**src/rtl/id_hazard_ctrl_if.sv**
```systemverilog
// Decode-stage hazard controller bundle: pipeline observations in, latch enables/flushes out.
// master = pipeline side that supplies IF/ID and ID/EX fields; slave = the controller.
interface id_hazard_ctrl_if #(
  parameter int CNT_W = 16
);
  logic [31:0]      instr_IF_ID;
  logic             idex_MemRead;
  logic [4:0]       idex_rt;
  logic             branch_taken;
  logic             mem_stall;

  logic             PCWrite;
  logic             IFIDWrite;
  logic             ctrl_zero;
  logic             if_flush;
  logic             ex_flush;
  logic             pipe_hold;
  logic [CNT_W-1:0] stall_count;
  logic             state;

  modport master (
    output instr_IF_ID, idex_MemRead, idex_rt, branch_taken, mem_stall,
    input  PCWrite, IFIDWrite, ctrl_zero, if_flush, ex_flush, pipe_hold, stall_count, state
  );

  modport slave (
    input  instr_IF_ID, idex_MemRead, idex_rt, branch_taken, mem_stall,
    output PCWrite, IFIDWrite, ctrl_zero, if_flush, ex_flush, pipe_hold, stall_count, state
  );
endinterface

```
**src/rtl/id_hazard_ctrl.sv**
```systemverilog
// ID-stage load-use stall / branch flush / memory freeze sequencer; Mealy outputs, 0-cycle latency.
// mem_stall freezes all state and holds the pipe; taken branches abort any stall window.
module id_hazard_ctrl #(
  parameter int LOAD_BUBBLES = 1,
  parameter int CNT_W        = 16
) (
  input  logic            clk,
  input  logic            rst,
  id_hazard_ctrl_if.slave bus
);

  typedef enum logic {
    RUN   = 1'b0,
    STALL = 1'b1
  } state_e;

  localparam logic [1:0] BCNT_INIT = 2'(LOAD_BUBBLES - 1);

  localparam logic [5:0] OP_RTYPE = 6'b000000;
  localparam logic [5:0] OP_BEQ   = 6'b000100;
  localparam logic [5:0] OP_SW    = 6'b101011;

  state_e           state_q, state_d;
  logic [1:0]       bcnt_q, bcnt_d;
  logic [CNT_W-1:0] stall_count_q, stall_count_d;

  logic [5:0] opcode;
  logic [4:0] rs;
  logic [4:0] rt;
  logic       uses_rt;
  logic       hazard;
  logic       bubble;
  logic       unused_instr_bits;

  assign opcode            = bus.instr_IF_ID[31:26];
  assign rs                = bus.instr_IF_ID[25:21];
  assign rt                = bus.instr_IF_ID[20:16];
  assign unused_instr_bits = ^bus.instr_IF_ID[15:0];

  // Only R-type, beq and sw actually read rt as a source operand.
  assign uses_rt = (opcode == OP_RTYPE) || (opcode == OP_BEQ) || (opcode == OP_SW);

  assign hazard = bus.idex_MemRead && (bus.idex_rt != 5'd0) &&
                  ((bus.idex_rt == rs) || (uses_rt && (bus.idex_rt == rt)));

  // In STALL the load has already moved past ID/EX, so the hazard term is irrelevant there.
  assign bubble = (state_q == STALL) || hazard;

  always_ff @(posedge clk) begin
    if (rst) begin
      state_q       <= RUN;
      bcnt_q        <= 2'd0;
      stall_count_q <= '0;
    end else begin
      state_q       <= state_d;
      bcnt_q        <= bcnt_d;
      stall_count_q <= stall_count_d;
    end
  end

  always_comb begin
    state_d       = state_q;
    bcnt_d        = bcnt_q;
    stall_count_d = stall_count_q;
    if (bus.mem_stall) begin
      state_d       = state_q;
      bcnt_d        = bcnt_q;
      stall_count_d = stall_count_q;
    end else if (bus.branch_taken) begin
      state_d = RUN;
      bcnt_d  = 2'd0;
    end else if (bubble) begin
      if (stall_count_q != {CNT_W{1'b1}}) begin
        stall_count_d = stall_count_q + 1'b1;
      end
      if (state_q == RUN) begin
        if (LOAD_BUBBLES > 1) begin
          state_d = STALL;
          bcnt_d  = BCNT_INIT;
        end
      end else if (bcnt_q == 2'd1) begin
        state_d = RUN;
        bcnt_d  = 2'd0;
      end else begin
        bcnt_d = bcnt_q - 2'd1;
      end
    end
  end

  always_comb begin
    bus.PCWrite   = 1'b1;
    bus.IFIDWrite = 1'b1;
    bus.ctrl_zero = 1'b0;
    bus.if_flush  = 1'b0;
    bus.ex_flush  = 1'b0;
    bus.pipe_hold = 1'b0;
    if (rst) begin
      bus.PCWrite   = 1'b0;
      bus.IFIDWrite = 1'b0;
      bus.ctrl_zero = 1'b1;
    end else if (bus.mem_stall) begin
      bus.PCWrite   = 1'b0;
      bus.IFIDWrite = 1'b0;
      bus.pipe_hold = 1'b1;
    end else if (bus.branch_taken) begin
      bus.if_flush  = 1'b1;
      bus.ex_flush  = 1'b1;
      bus.ctrl_zero = 1'b1;
    end else if (bubble) begin
      bus.PCWrite   = 1'b0;
      bus.IFIDWrite = 1'b0;
      bus.ctrl_zero = 1'b1;
    end
  end

  assign bus.stall_count = stall_count_q;
  assign bus.state       = state_q;

endmodule

```
**src/flat_wrapper.sv**
```systemverilog
// flat-port wrapper written by rule: the top's interface ports become plain ports
module id_hazard_ctrl_flat 
#(
  parameter int LOAD_BUBBLES = 1,
  parameter int CNT_W        = 16
)
  (clk, rst, bus_instr_IF_ID, bus_idex_MemRead, bus_idex_rt, bus_branch_taken, bus_mem_stall, bus_PCWrite, bus_IFIDWrite, bus_ctrl_zero, bus_if_flush, bus_ex_flush, bus_pipe_hold, bus_stall_count, bus_state);
  id_hazard_ctrl_if #(.CNT_W(CNT_W)) bus_i ();
  input  logic clk;
  input  logic rst;
  input wire logic [$bits(bus_i.instr_IF_ID)-1:0] bus_instr_IF_ID;
  input wire logic [$bits(bus_i.idex_MemRead)-1:0] bus_idex_MemRead;
  input wire logic [$bits(bus_i.idex_rt)-1:0] bus_idex_rt;
  input wire logic [$bits(bus_i.branch_taken)-1:0] bus_branch_taken;
  input wire logic [$bits(bus_i.mem_stall)-1:0] bus_mem_stall;
  output wire logic [$bits(bus_i.PCWrite)-1:0] bus_PCWrite;
  output wire logic [$bits(bus_i.IFIDWrite)-1:0] bus_IFIDWrite;
  output wire logic [$bits(bus_i.ctrl_zero)-1:0] bus_ctrl_zero;
  output wire logic [$bits(bus_i.if_flush)-1:0] bus_if_flush;
  output wire logic [$bits(bus_i.ex_flush)-1:0] bus_ex_flush;
  output wire logic [$bits(bus_i.pipe_hold)-1:0] bus_pipe_hold;
  output wire logic [$bits(bus_i.stall_count)-1:0] bus_stall_count;
  output wire logic [$bits(bus_i.state)-1:0] bus_state;
  assign bus_i.instr_IF_ID = bus_instr_IF_ID;
  assign bus_i.idex_MemRead = bus_idex_MemRead;
  assign bus_i.idex_rt = bus_idex_rt;
  assign bus_i.branch_taken = bus_branch_taken;
  assign bus_i.mem_stall = bus_mem_stall;
  assign bus_PCWrite = bus_i.PCWrite;
  assign bus_IFIDWrite = bus_i.IFIDWrite;
  assign bus_ctrl_zero = bus_i.ctrl_zero;
  assign bus_if_flush = bus_i.if_flush;
  assign bus_ex_flush = bus_i.ex_flush;
  assign bus_pipe_hold = bus_i.pipe_hold;
  assign bus_stall_count = bus_i.stall_count;
  assign bus_state = bus_i.state;
  id_hazard_ctrl #(.LOAD_BUBBLES(LOAD_BUBBLES), .CNT_W(CNT_W)) u_core (.clk(clk), .rst(rst), .bus(bus_i));
endmodule
```
**config.mk**
```make
export PLATFORM = ihp-sg13g2
export DESIGN_NAME = id_hazard_ctrl_flat
export DESIGN_NICKNAME = d
export VERILOG_FILES = /design/src/rtl/id_hazard_ctrl_if.sv /design/src/rtl/id_hazard_ctrl.sv /design/src/flat_wrapper.sv
export SDC_FILE = /design/constraint.sdc
export NUM_CORES = 1
export LEC_CHECK = 0
export BUFFER_PORTS_ARGS = -buffer_cell sg13g2_buf_2
export CORE_MARGIN = 20
export CORE_UTILIZATION = 45
export CTS_CLUSTER_SIZE = 8
export DETAILED_ROUTE_END_ITERATION = 10
export PLACE_DENSITY = 0.8
export SLEW_MARGIN = 15
export SYNTH_ARGS = -nofsm -noshare
export SYNTH_HDL_FRONTEND = slang
export SYNTH_SLANG_ARGS = --single-unit
```
**constraint.sdc**
```tcl
create_clock -name clk -period 1.69 [get_ports clk]
set_input_delay 0.169 -clock clk [delete_from_list [all_inputs] [get_ports clk]]
set_output_delay 0.169 -clock clk [all_outputs]
set_load 0.005 [all_outputs]
```
==> results.toml, run 1 <==
[logic_synthesis]
yosysWarnings = 1
synthCells = 175
synth_seq_cells = 19
synth_area_um2 = 2560
ys_seq_area_share_pct = 36.3
ys_types = 27
syn_avg_cell_area_um2 = 14.6

[grt]
grtUsageTotal_pct = 5.61
grt_max_degree = 9
grt_overflow = 0
grt_pass1_wl_um = 8500
grt_pass1_vias = 1392
antenna_found_initial = 0

[setup_path]
cp_data_arrival_time_ns = 1.40
critPathMaxStageDelay_ns = 0.31
crit_slowest_cell = "nand4_1"
crit_type = "flop to flop"
start_kind = "flop"
cp_data_required_time_ns = 1.76
path_max_fanout = 8
critPathCaptureType = "flop"
crit_chain = "and4_1 > nand4_1 > inv_2 > a221oi_1 > mux2_1"

[power]
power_density_nw_per_um2 = 282
leakage_nw = 148
ir_drop_mv = 2.38
seqPwrFrac_pct = 67.8
p_comb_share_pct = 8.7
p_int_mw = 0.752
p_sw_share_pct = 16.0
clockPowerShare_pct = 23.5
finalPower_mw = 0.896
switchingPower_mw = 0.144

[timing]
timing.slew.headroom_pct = 87.1
finalHoldViolations = 0
drv_fanout = 0
hold_slack_ns = 0.165
finalCritPeriodShare_pct = 79.1
skew_ns = 0.00455
layout_min_cycle_time_ns = 1.34
slew_violations = 0
tns_ns = 0
finalSetupViolations = 0
rsz0062_at_grt = "false"
fmaxAchievable_ghz = 0.748
worst_pin_slew_ns = 0.323

[clocking]
cts_resized = 0
cts_sinks = 19
insertion_delay_ns = 0.19
cts_tree = "built"
cts.path.max_buffers = 2
postCtsSetupRepairBufs = 0
cts_buffers = 5
hold_buffers = 0
cts_root_buf = "buf_4"
cts.clk_slew.worst_paths_ns = 0.04
h-tree-depth = 2

[run_status]
status = "completed"

[floorplan]
die_width_um = 115
start_util_pct = 47.7
dieArea_um2 = 13300
nWellTaps = 0
rows = 19
die_h_um = 115
io_pins = 65
coreArea_um2 = 5380

[drt]
drtAntennaViolNets = 0
drt_iter0_drc = 64
drcViolationCount = 0
wl_metal4_um = 65
num_vias = 1413
wl_metal2_um = 2950
routed_wl_um = 5290
dr_wl_metal3_um = 2270
via_per_inst = 5.72
wl_per_cell_um = 21.4
first_pass_iters = 4

[place]
dp_hpwl_um = 4380
routabilityCongestion = 0.566
place_area_um2 = 3100
io_buffers = 48

[final_layout]
final_layout_size_suffix_gt1_share_pct = 22.3
fillerInstances = 317
area_delta_synth_final_pct = 23.9
fin_util_pct = 59.1
design_area_um2 = 3180
antennaDiodeCount = 0
nNetsFinal = 290

[flow_run]
cap_violations = 0

[min_path]
hold_path.class = "input port to flop"
## per-layer routing
metal,global-route usage (%),up-vias,share of wire (%)
Metal5,0,-,0
Metal4,0,0,1.2
Metal3,8.53,26,43
Metal2,14.7,617,56
Metal1,-,770,-
## area by class of cell
type,instances,area [um2],area share (%)
Multi-Input combinational cell,133,1450,45.7
Sequential cell,19,931,29.3
Timing Repair Buffer,59,515,16.2
Tie cell,19,138,4.34
Clock buffer,5,72.6,2.28
Inverter,11,61.7,1.94
Clock inverter,1,5.44,0.171
## logic make-up after synthesis
logic type	count (synthesis)	share of synthesized area, %
multiplexers	12	8.49
XOR/XNOR	9	5.10
other	1	0.283
flip-flops	19	36.3
AND/OR/NAND/NOR	79	28.9
buffers and inverters	22	6.72
AO/OA/AOI/OAI	33	14.2
## registers in the layout, indices dropped and copies added (netlist names)
name,cells
u_core.bus.stall_count,16
u_core.bcnt_q,2
u_core.bus.state,1
## critical path, delay by kind of cell (launching register included)
kind / cells / cell delay [ns]
and+or+nand+nor: 2 / 0.52
DFF: 1 / 0.26
buffers and inverters: 1 / 0.17
muxes: 1 / 0.16
AOI/OAI and AO/OA: 1 / 0.12
## power groups by stage
stage	clock network [mW]	registers, mW	logic (mW)
after global routing	0.239	0.606	0.0863
after detailed placement	0	0.615	0.0768
after global placement	0	0.615	0.0748
after floorplan	0	0.615	0.0402
final	0.211	0.607	0.0777
after CTS	0.221	0.607	0.0770
## worst paths after layout
check	cells after the start	slack [ns]	start	endpoint
max reg2reg	5	0.35	u_core.bus.stall_count[9]	u_core.bus.stall_count[3]
max	5	0.35	u_core.bus.stall_count[9]	u_core.bus.stall_count[3]
min	2	0.16	rst	u_core.bcnt_q[0]
min reg2reg	2	0.32	u_core.bus.stall_count[15]	u_core.bus.stall_count[15]
## cells in the mapped netlist
library cell	count	area, um2
dfrbpq_1	19	931
nor2_1	19	138
nor2b_1	13	118
mux2_1	12	218
a21oi_1	11	99.8
a221oi_1	11	160
nand2_1	11	79.8
inv_1	10	54.4
o21ai_1	10	90.7
xor2_1	9	131
buf_1	8	58.1
nand4_1	8	87.1
and4_1	6	87.1
nand3_1	5	45.4
nor3_1	5	45.4
nor4_1	4	43.5
and2_1	2	18.1
and3_1	2	25.4
buf_4	2	29.0
a21o_1	1	12.7
buf_8	1	23.6
inv_2	1	7.26
nand2b_1	1	9.07
nor4_2	1	21.8
or2_1	1	9.07
or4_1	1	14.5
tiehi	1	7.26
## cell usage in the layout (no fill, tap or decap)
| cell type | instances |
|---|---|
| nor4_1 | 4 |
| inv_1 | 11 |
| nand3_1 | 5 |
| nor4_2 | 1 |
| tiehi | 19 |
| dfrbpq_1 | 19 |
| inv_2 | 1 |
| buf_2 | 48 |
| or4_1 | 1 |
| nor3_1 | 5 |
| xor2_1 | 9 |
| nor2_1 | 19 |
| nand4_1 | 8 |
| nand2b_1 | 1 |
| or2_1 | 1 |
| buf_4 | 5 |
| and4_1 | 6 |
| nor2b_1 | 13 |
| o21ai_1 | 10 |
| and3_1 | 2 |
| a21oi_1 | 11 |
| buf_1 | 11 |
| a221oi_1 | 11 |
| a21o_1 | 1 |
| and2_1 | 2 |
| mux2_1 | 12 |
| nand2_1 | 11 |
## per-stage QoR
step	instances	worst slack [ns]
2_1_floorplan	193	0.446
3_3_place_gp	241	0.293
3_5_place_dp	241	0.272
4_1_cts	247	0.353
5_1_grt	247	0.235
6_report	247	0.354
Power figures use the tool's default switching activity.
==> run 2: changes to the inputs <==
Clock period 1.69 ns to 1.25 ns, I/O delays scaled along.
==> results.toml, run 2 (same netlist as run 1, synthesis figures left out) <==
[setup_path]
cp_data_arrival_time_ns = 1.06
crit_type = "input port to output port"
reg2reg_depth = 5
worst_path_most_repeated_cell = "buf_2"
r2r_start = "u_core.bus.stall_count[9]"
path_buf_inv = 3
crit_slowest_cell = "and4_2"
r2r_end = "u_core.bus.stall_count[5]"
critPathCaptureType = "output port"
crit_family = "simple AND/OR/NAND/NOR gates"
r2r_setup_slack_ns = 0.07
cp_data_required_time_ns = 1.12
crit_chain = "buf_2 > xor2_1 > nor4_2 > buf_1 > and4_2 > nor3_1 > o21ai_1 > buf_2"
path_max_fanout = 4
critPathMaxStageDelay_ns = 0.21
start_kind = "input port"

[timing]
worst_pin_slew_ns = 0.233
fmaxAchievable_ghz = 0.845
finalCritPeriodShare_pct = 94.7
layout_min_cycle_time_ns = 1.18
finalHoldViolations = 0
slew_violations = 0
finalSetupViolations = 0
drv_fanout = 0
skew_ns = 0.00497
timing.slew.headroom_pct = 90.7
rsz0062_at_grt = "true"

[clocking]
h-tree-depth = 2
cts_root_buf = "buf_4"
cts_buffers = 5
cts_tree = "built"
cts_sinks = 19
cts.clk_slew.worst_paths_ns = 0.04
insertion_delay_ns = 0.19
cts.path.max_buffers = 2

[place]
place_area_um2 = 3340
io_buffers = 48
routabilityCongestion = 0.565
dp_hpwl_um = 4760

[drt]
routed_wl_um = 5670
wl_metal2_um = 3210
drcViolationCount = 0
first_pass_iters = 4
dr_wl_metal3_um = 2390
wl_metal4_um = 74
num_vias = 1447
drt_iter0_drc = 55
drtAntennaViolNets = 0
via_per_inst = 5.24
wl_per_cell_um = 20.5

[power]
switchingPower_mw = 0.203
p_int_mw = 1.03
clockPowerShare_pct = 23.4
p_comb_share_pct = 9.8
power_density_nw_per_um2 = 352
leakage_nw = 133
seqPwrFrac_pct = 66.8
p_sw_share_pct = 16.5
ir_drop_mv = 3.60
finalPower_mw = 1.23

[final_layout]
design_area_um2 = 3490
nNetsFinal = 319
antennaDiodeCount = 0
largest_reg_flops = 16
area_delta_synth_final_pct = 36.0
final_common_cell = "buf_2"
final_layout_size_suffix_gt1_share_pct = 23.6
fin_util_pct = 64.8
layout_common_cells = "48 x buf_2, 35 x buf_1, 19 x nor2_1, 19 x dfrbpq_1, 19 x tiehi"

[floorplan]
start_util_pct = 47.7
coreArea_um2 = 5380
io_pins = 65
dieArea_um2 = 13300
rows = 19
nWellTaps = 0
die_h_um = 115
die_width_um = 115

[grt]
grt_pass1_wl_um = 9090
grt_overflow = 0
grt_max_degree = 9
antenna_found_initial = 0
grtUsageTotal_pct = 5.94
grt_pass1_vias = 1510

[flow_run]
cap_violations = 0

[min_path]
whs_endpoint = "u_core.bcnt_q[0]"
hp-start = "rst"
min_path_cells = 2
hold_path.class = "input port to flop"

[run_status]
status = "completed"
-- run 2: changes by cell type in the layout (fill, tap and decap cells not counted), sizes merged --
cell and change:
buf +29
-- run 2: per-layer routing --
layer	vias up	global-route usage [%]	part of all wire, %
Metal3	13	8.82	42
Metal5	-	0	0
Metal1	826	-	-
Metal2	608	15.8	57
Metal4	0	0	1.3
-- run 2: final cells by class --
cell class | count | area, um2
multi-input combinational | 133 | 1490
clock buffer | 5 | 72.6
clock inverter | 1 | 5.44
sequential | 19 | 931
inverter | 11 | 61.7
fill | 295 | 1890
timing repair buffer | 88 | 789
tie | 19 | 138
-- run 2: how the worst max path moves through the flow --
| stage | startpoint | to | slack (ns) | cells after the start |
|---|---|---|---|---|
| global placement | bus_idex_rt[0] | u_core.bus.stall_count[5] | -0.006 | 7 |
| global route | u_core.bus.stall_count[7] | u_core.bus.stall_count[13] | -0.03 | 6 |
| detailed placement | bus_idex_rt[0] | u_core.bus.stall_count[5] | -0.04 | 7 |
| CTS | bus_idex_rt[1] | bus_ctrl_zero | 0.03 | 8 |
| floorplan | u_core.bus.stall_count[1] | u_core.bus.stall_count[11] | 0.04 | 7 |
| finish | bus_idex_rt[3] | bus_ctrl_zero | 0.07 | 8 |
-- run 2: per-stage QoR --
| step | cells | worst slack (ns) | hold slack [ns] | TNS (ns) |
|---|---|---|---|---|
| floorplan | 193 | 0.0448 | 0.222 | 0 |
| global placement | 265 | -0.00601 | 0.303 | -0.0151 |
| detailed placement | 265 | -0.0382 | 0.301 | -0.215 |
| CTS | 271 | 0.0263 | 0.110 | 0 |
| global route | 276 | -0.0272 | 0.113 | -0.0272 |
| finish | 276 | 0.0663 | 0.117 | 0 |
-- run 2: repair_timing --
action / CTS / global route
endpoints found under the setup margin: 0 / 4
setup buffers: 0 / 5
resized for setup: 0 / 5
hold buffers: 0 / 0
endpoints found under the hold margin: 0 / 0
-- run 2: power by group through the flow --
stage / logic [mW] / clock network (mW) / registers, mW
4_1_cts: 0.115 / 0.298 / 0.821
6_report: 0.120 / 0.287 / 0.821
5_1_grt: 0.133 / 0.323 / 0.820
3_3_place_gp: 0.111 / 0 / 0.831
3_5_place_dp: 0.115 / 0 / 0.831
2_1_floorplan: 0.0543 / 0 / 0.831
==> run 3: changes to the inputs <==
Clock period 1.25 ns to 1.39 ns, I/O delays scaled along.
==> results.toml, run 3 (same netlist as run 1, synthesis figures left out) <==
[run_status]
status = "completed"

[setup_path]
crit_chain = "and4_1 > nand3_1 > nor3_1 > o21ai_1 > a221oi_1"
r2r_setup_slack_ns = 0.14
start_kind = "flop"
path_max_fanout = 6
cp_data_arrival_time_ns = 1.30
reg2reg_depth = 5
crit_type = "flop to flop"
r2r_end = "u_core.bus.stall_count[14]"
cp_data_required_time_ns = 1.44
critPathMaxStageDelay_ns = 0.24
r2r_start = "u_core.bus.stall_count[5]"
critPathCaptureType = "flop"
crit_slowest_cell = "dfrbpq_1"

[timing]
fmaxAchievable_ghz = 0.799
slew_violations = 0
tns_ns = 0
rsz0062_at_grt = "false"
timing.slew.headroom_pct = 89.7
finalSetupViolations = 0
drv_fanout = 0
finalHoldViolations = 0
worst_pin_slew_ns = 0.257
finalCritPeriodShare_pct = 90.1
skew_ns = 0.00406
layout_min_cycle_time_ns = 1.25

[final_layout]
fillerInstances = 307
multi_input_area_um2 = 1460
final_layout_size_suffix_gt1_share_pct = 22.2
layout_common_cells = "48 x buf_2, 20 x buf_1, 19 x nor2_1, 19 x dfrbpq_1, 19 x tiehi"
regArea_um2 = 931
final_common_cell = "buf_2"
largest_reg_flops = 16
nNetsFinal = 300
antennaDiodeCount = 0
area_delta_synth_final_pct = 27.8
design_area_um2 = 3280

[power]
ir_drop_mv = 3.61
p_comb_share_pct = 9.0
p_sw_share_pct = 16.2
leakage_nw = 143
switchingPower_mw = 0.177
p_int_mw = 0.916
power_density_nw_per_um2 = 334
clockPowerShare_pct = 23.5
seqPwrFrac_pct = 67.5

[floorplan]
coreArea_um2 = 5380
start_util_pct = 47.7
rows = 19
die_width_um = 115
die_h_um = 115
nWellTaps = 0
dieArea_um2 = 13300
io_pins = 65

[min_path]
min_path_cells = 2
whs_endpoint = "u_core.bcnt_q[0]"
hp-start = "rst"
hold_path.class = "input port to flop"

[drt]
drt_iter0_drc = 75
num_vias = 1375
drtAntennaViolNets = 0
wl_metal2_um = 3030
first_pass_iters = 4
dr_wl_metal3_um = 2270
wl_per_cell_um = 20.7
routed_wl_um = 5330
drcViolationCount = 0
wl_metal4_um = 33
via_per_inst = 5.35

[clocking]
h-tree-depth = 2
cts_buffers = 5
postCtsSetupRepairBufs = 0
cts_sinks = 19
cts.path.max_buffers = 2
cts_tree = "built"
insertion_delay_ns = 0.19
cts_root_buf = "buf_4"
cts.clk_slew.worst_paths_ns = 0.04

[grt]
grtUsageTotal_pct = 5.64
grt_overflow = 0
grt_pass1_wl_um = 8580
grt_pass1_vias = 1409
antenna_found_initial = 0
grt_max_degree = 9

[place]
dp_hpwl_um = 4510
place_area_um2 = 3190
io_buffers = 48
routabilityCongestion = 0.565

[flow_run]
cap_violations = 0
==> run 3: cell types whose count changed in the layout (fill, tap and decap cells not counted), sizes merged <==
cell,change
buf,-19
==> run 3: worst max-delay path by stage <==
stage | from | to | slack (ns) | cells after the start
6_report | u_core.bus.stall_count[5] | u_core.bus.stall_count[14] | 0.14 | 5
5_1_grt | u_core.bus.stall_count[5] | u_core.bus.stall_count[14] | 0.03 | 5
4_1_cts | bus_idex_rt[3] | bus_PCWrite | 0.12 | 7
3_5_place_dp | bus_idex_rt[0] | u_core.bus.stall_count[11] | 0.05 | 8
3_3_place_gp | bus_idex_rt[0] | u_core.bus.stall_count[10] | 0.05 | 8
2_1_floorplan | u_core.bus.stall_count[1] | u_core.bus.stall_count[11] | 0.18 | 7
==> run 3: power by group through the flow <==
stage | Clock, mW | Sequential (mW) | Combinational (mW)
2_1_floorplan | 0 | 0.747 | 0.0489
3_3_place_gp | 0 | 0.747 | 0.0926
3_5_place_dp | 0 | 0.747 | 0.0958
4_1_cts | 0.265 | 0.738 | 0.0959
5_1_grt | 0.287 | 0.737 | 0.109
6_report | 0.257 | 0.738 | 0.0981
==> run 3: final cells by class <==
cell class | instances | share of cell area (%)
Clock buffer | 5 | 2.21
Sequential cell | 19 | 28.4
Multi-Input combinational cell | 133 | 44.7
Inverter | 11 | 1.88
Timing Repair Buffer | 69 | 18.4
Clock inverter | 1 | 0.166
Tie cell | 19 | 4.21
==> run 3: stage by stage <==
step                hold WS, ns  instances  setup slack, ns  util [%]  power [mW]
detailed placement        0.310        251           0.0539      59.3       0.843
global placement          0.309        251           0.0536      59.3       0.840
CTS                       0.126        257            0.117      60.7        1.10
floorplan                 0.236        193            0.185         -       0.796
finish                    0.134        257            0.138      60.9        1.09
global route              0.132        257           0.0272      60.9        1.13
==> run 3: repair_timing <==
item / 4_1_cts / 5_1_grt
gates resized for setup: 0 / 1
setup endpoints to repair: 0 / 2
hold buffers: 0 / 0
==> run 3: critical path, delay by kind of cell, from the launching register on <==
family	cells	cell delay (ns)
compound gates	2	0.28
simple gates	3	0.60
flops	1	0.24
==> run 3: routing by layer <==
metal	global-route usage (%)	vias to the layer above	part of all wire, %
Metal5	0	-	0
Metal4	0	0	0.62
Metal3	8.74	12	43
Metal2	14.6	571	57
Metal1	-	792	-
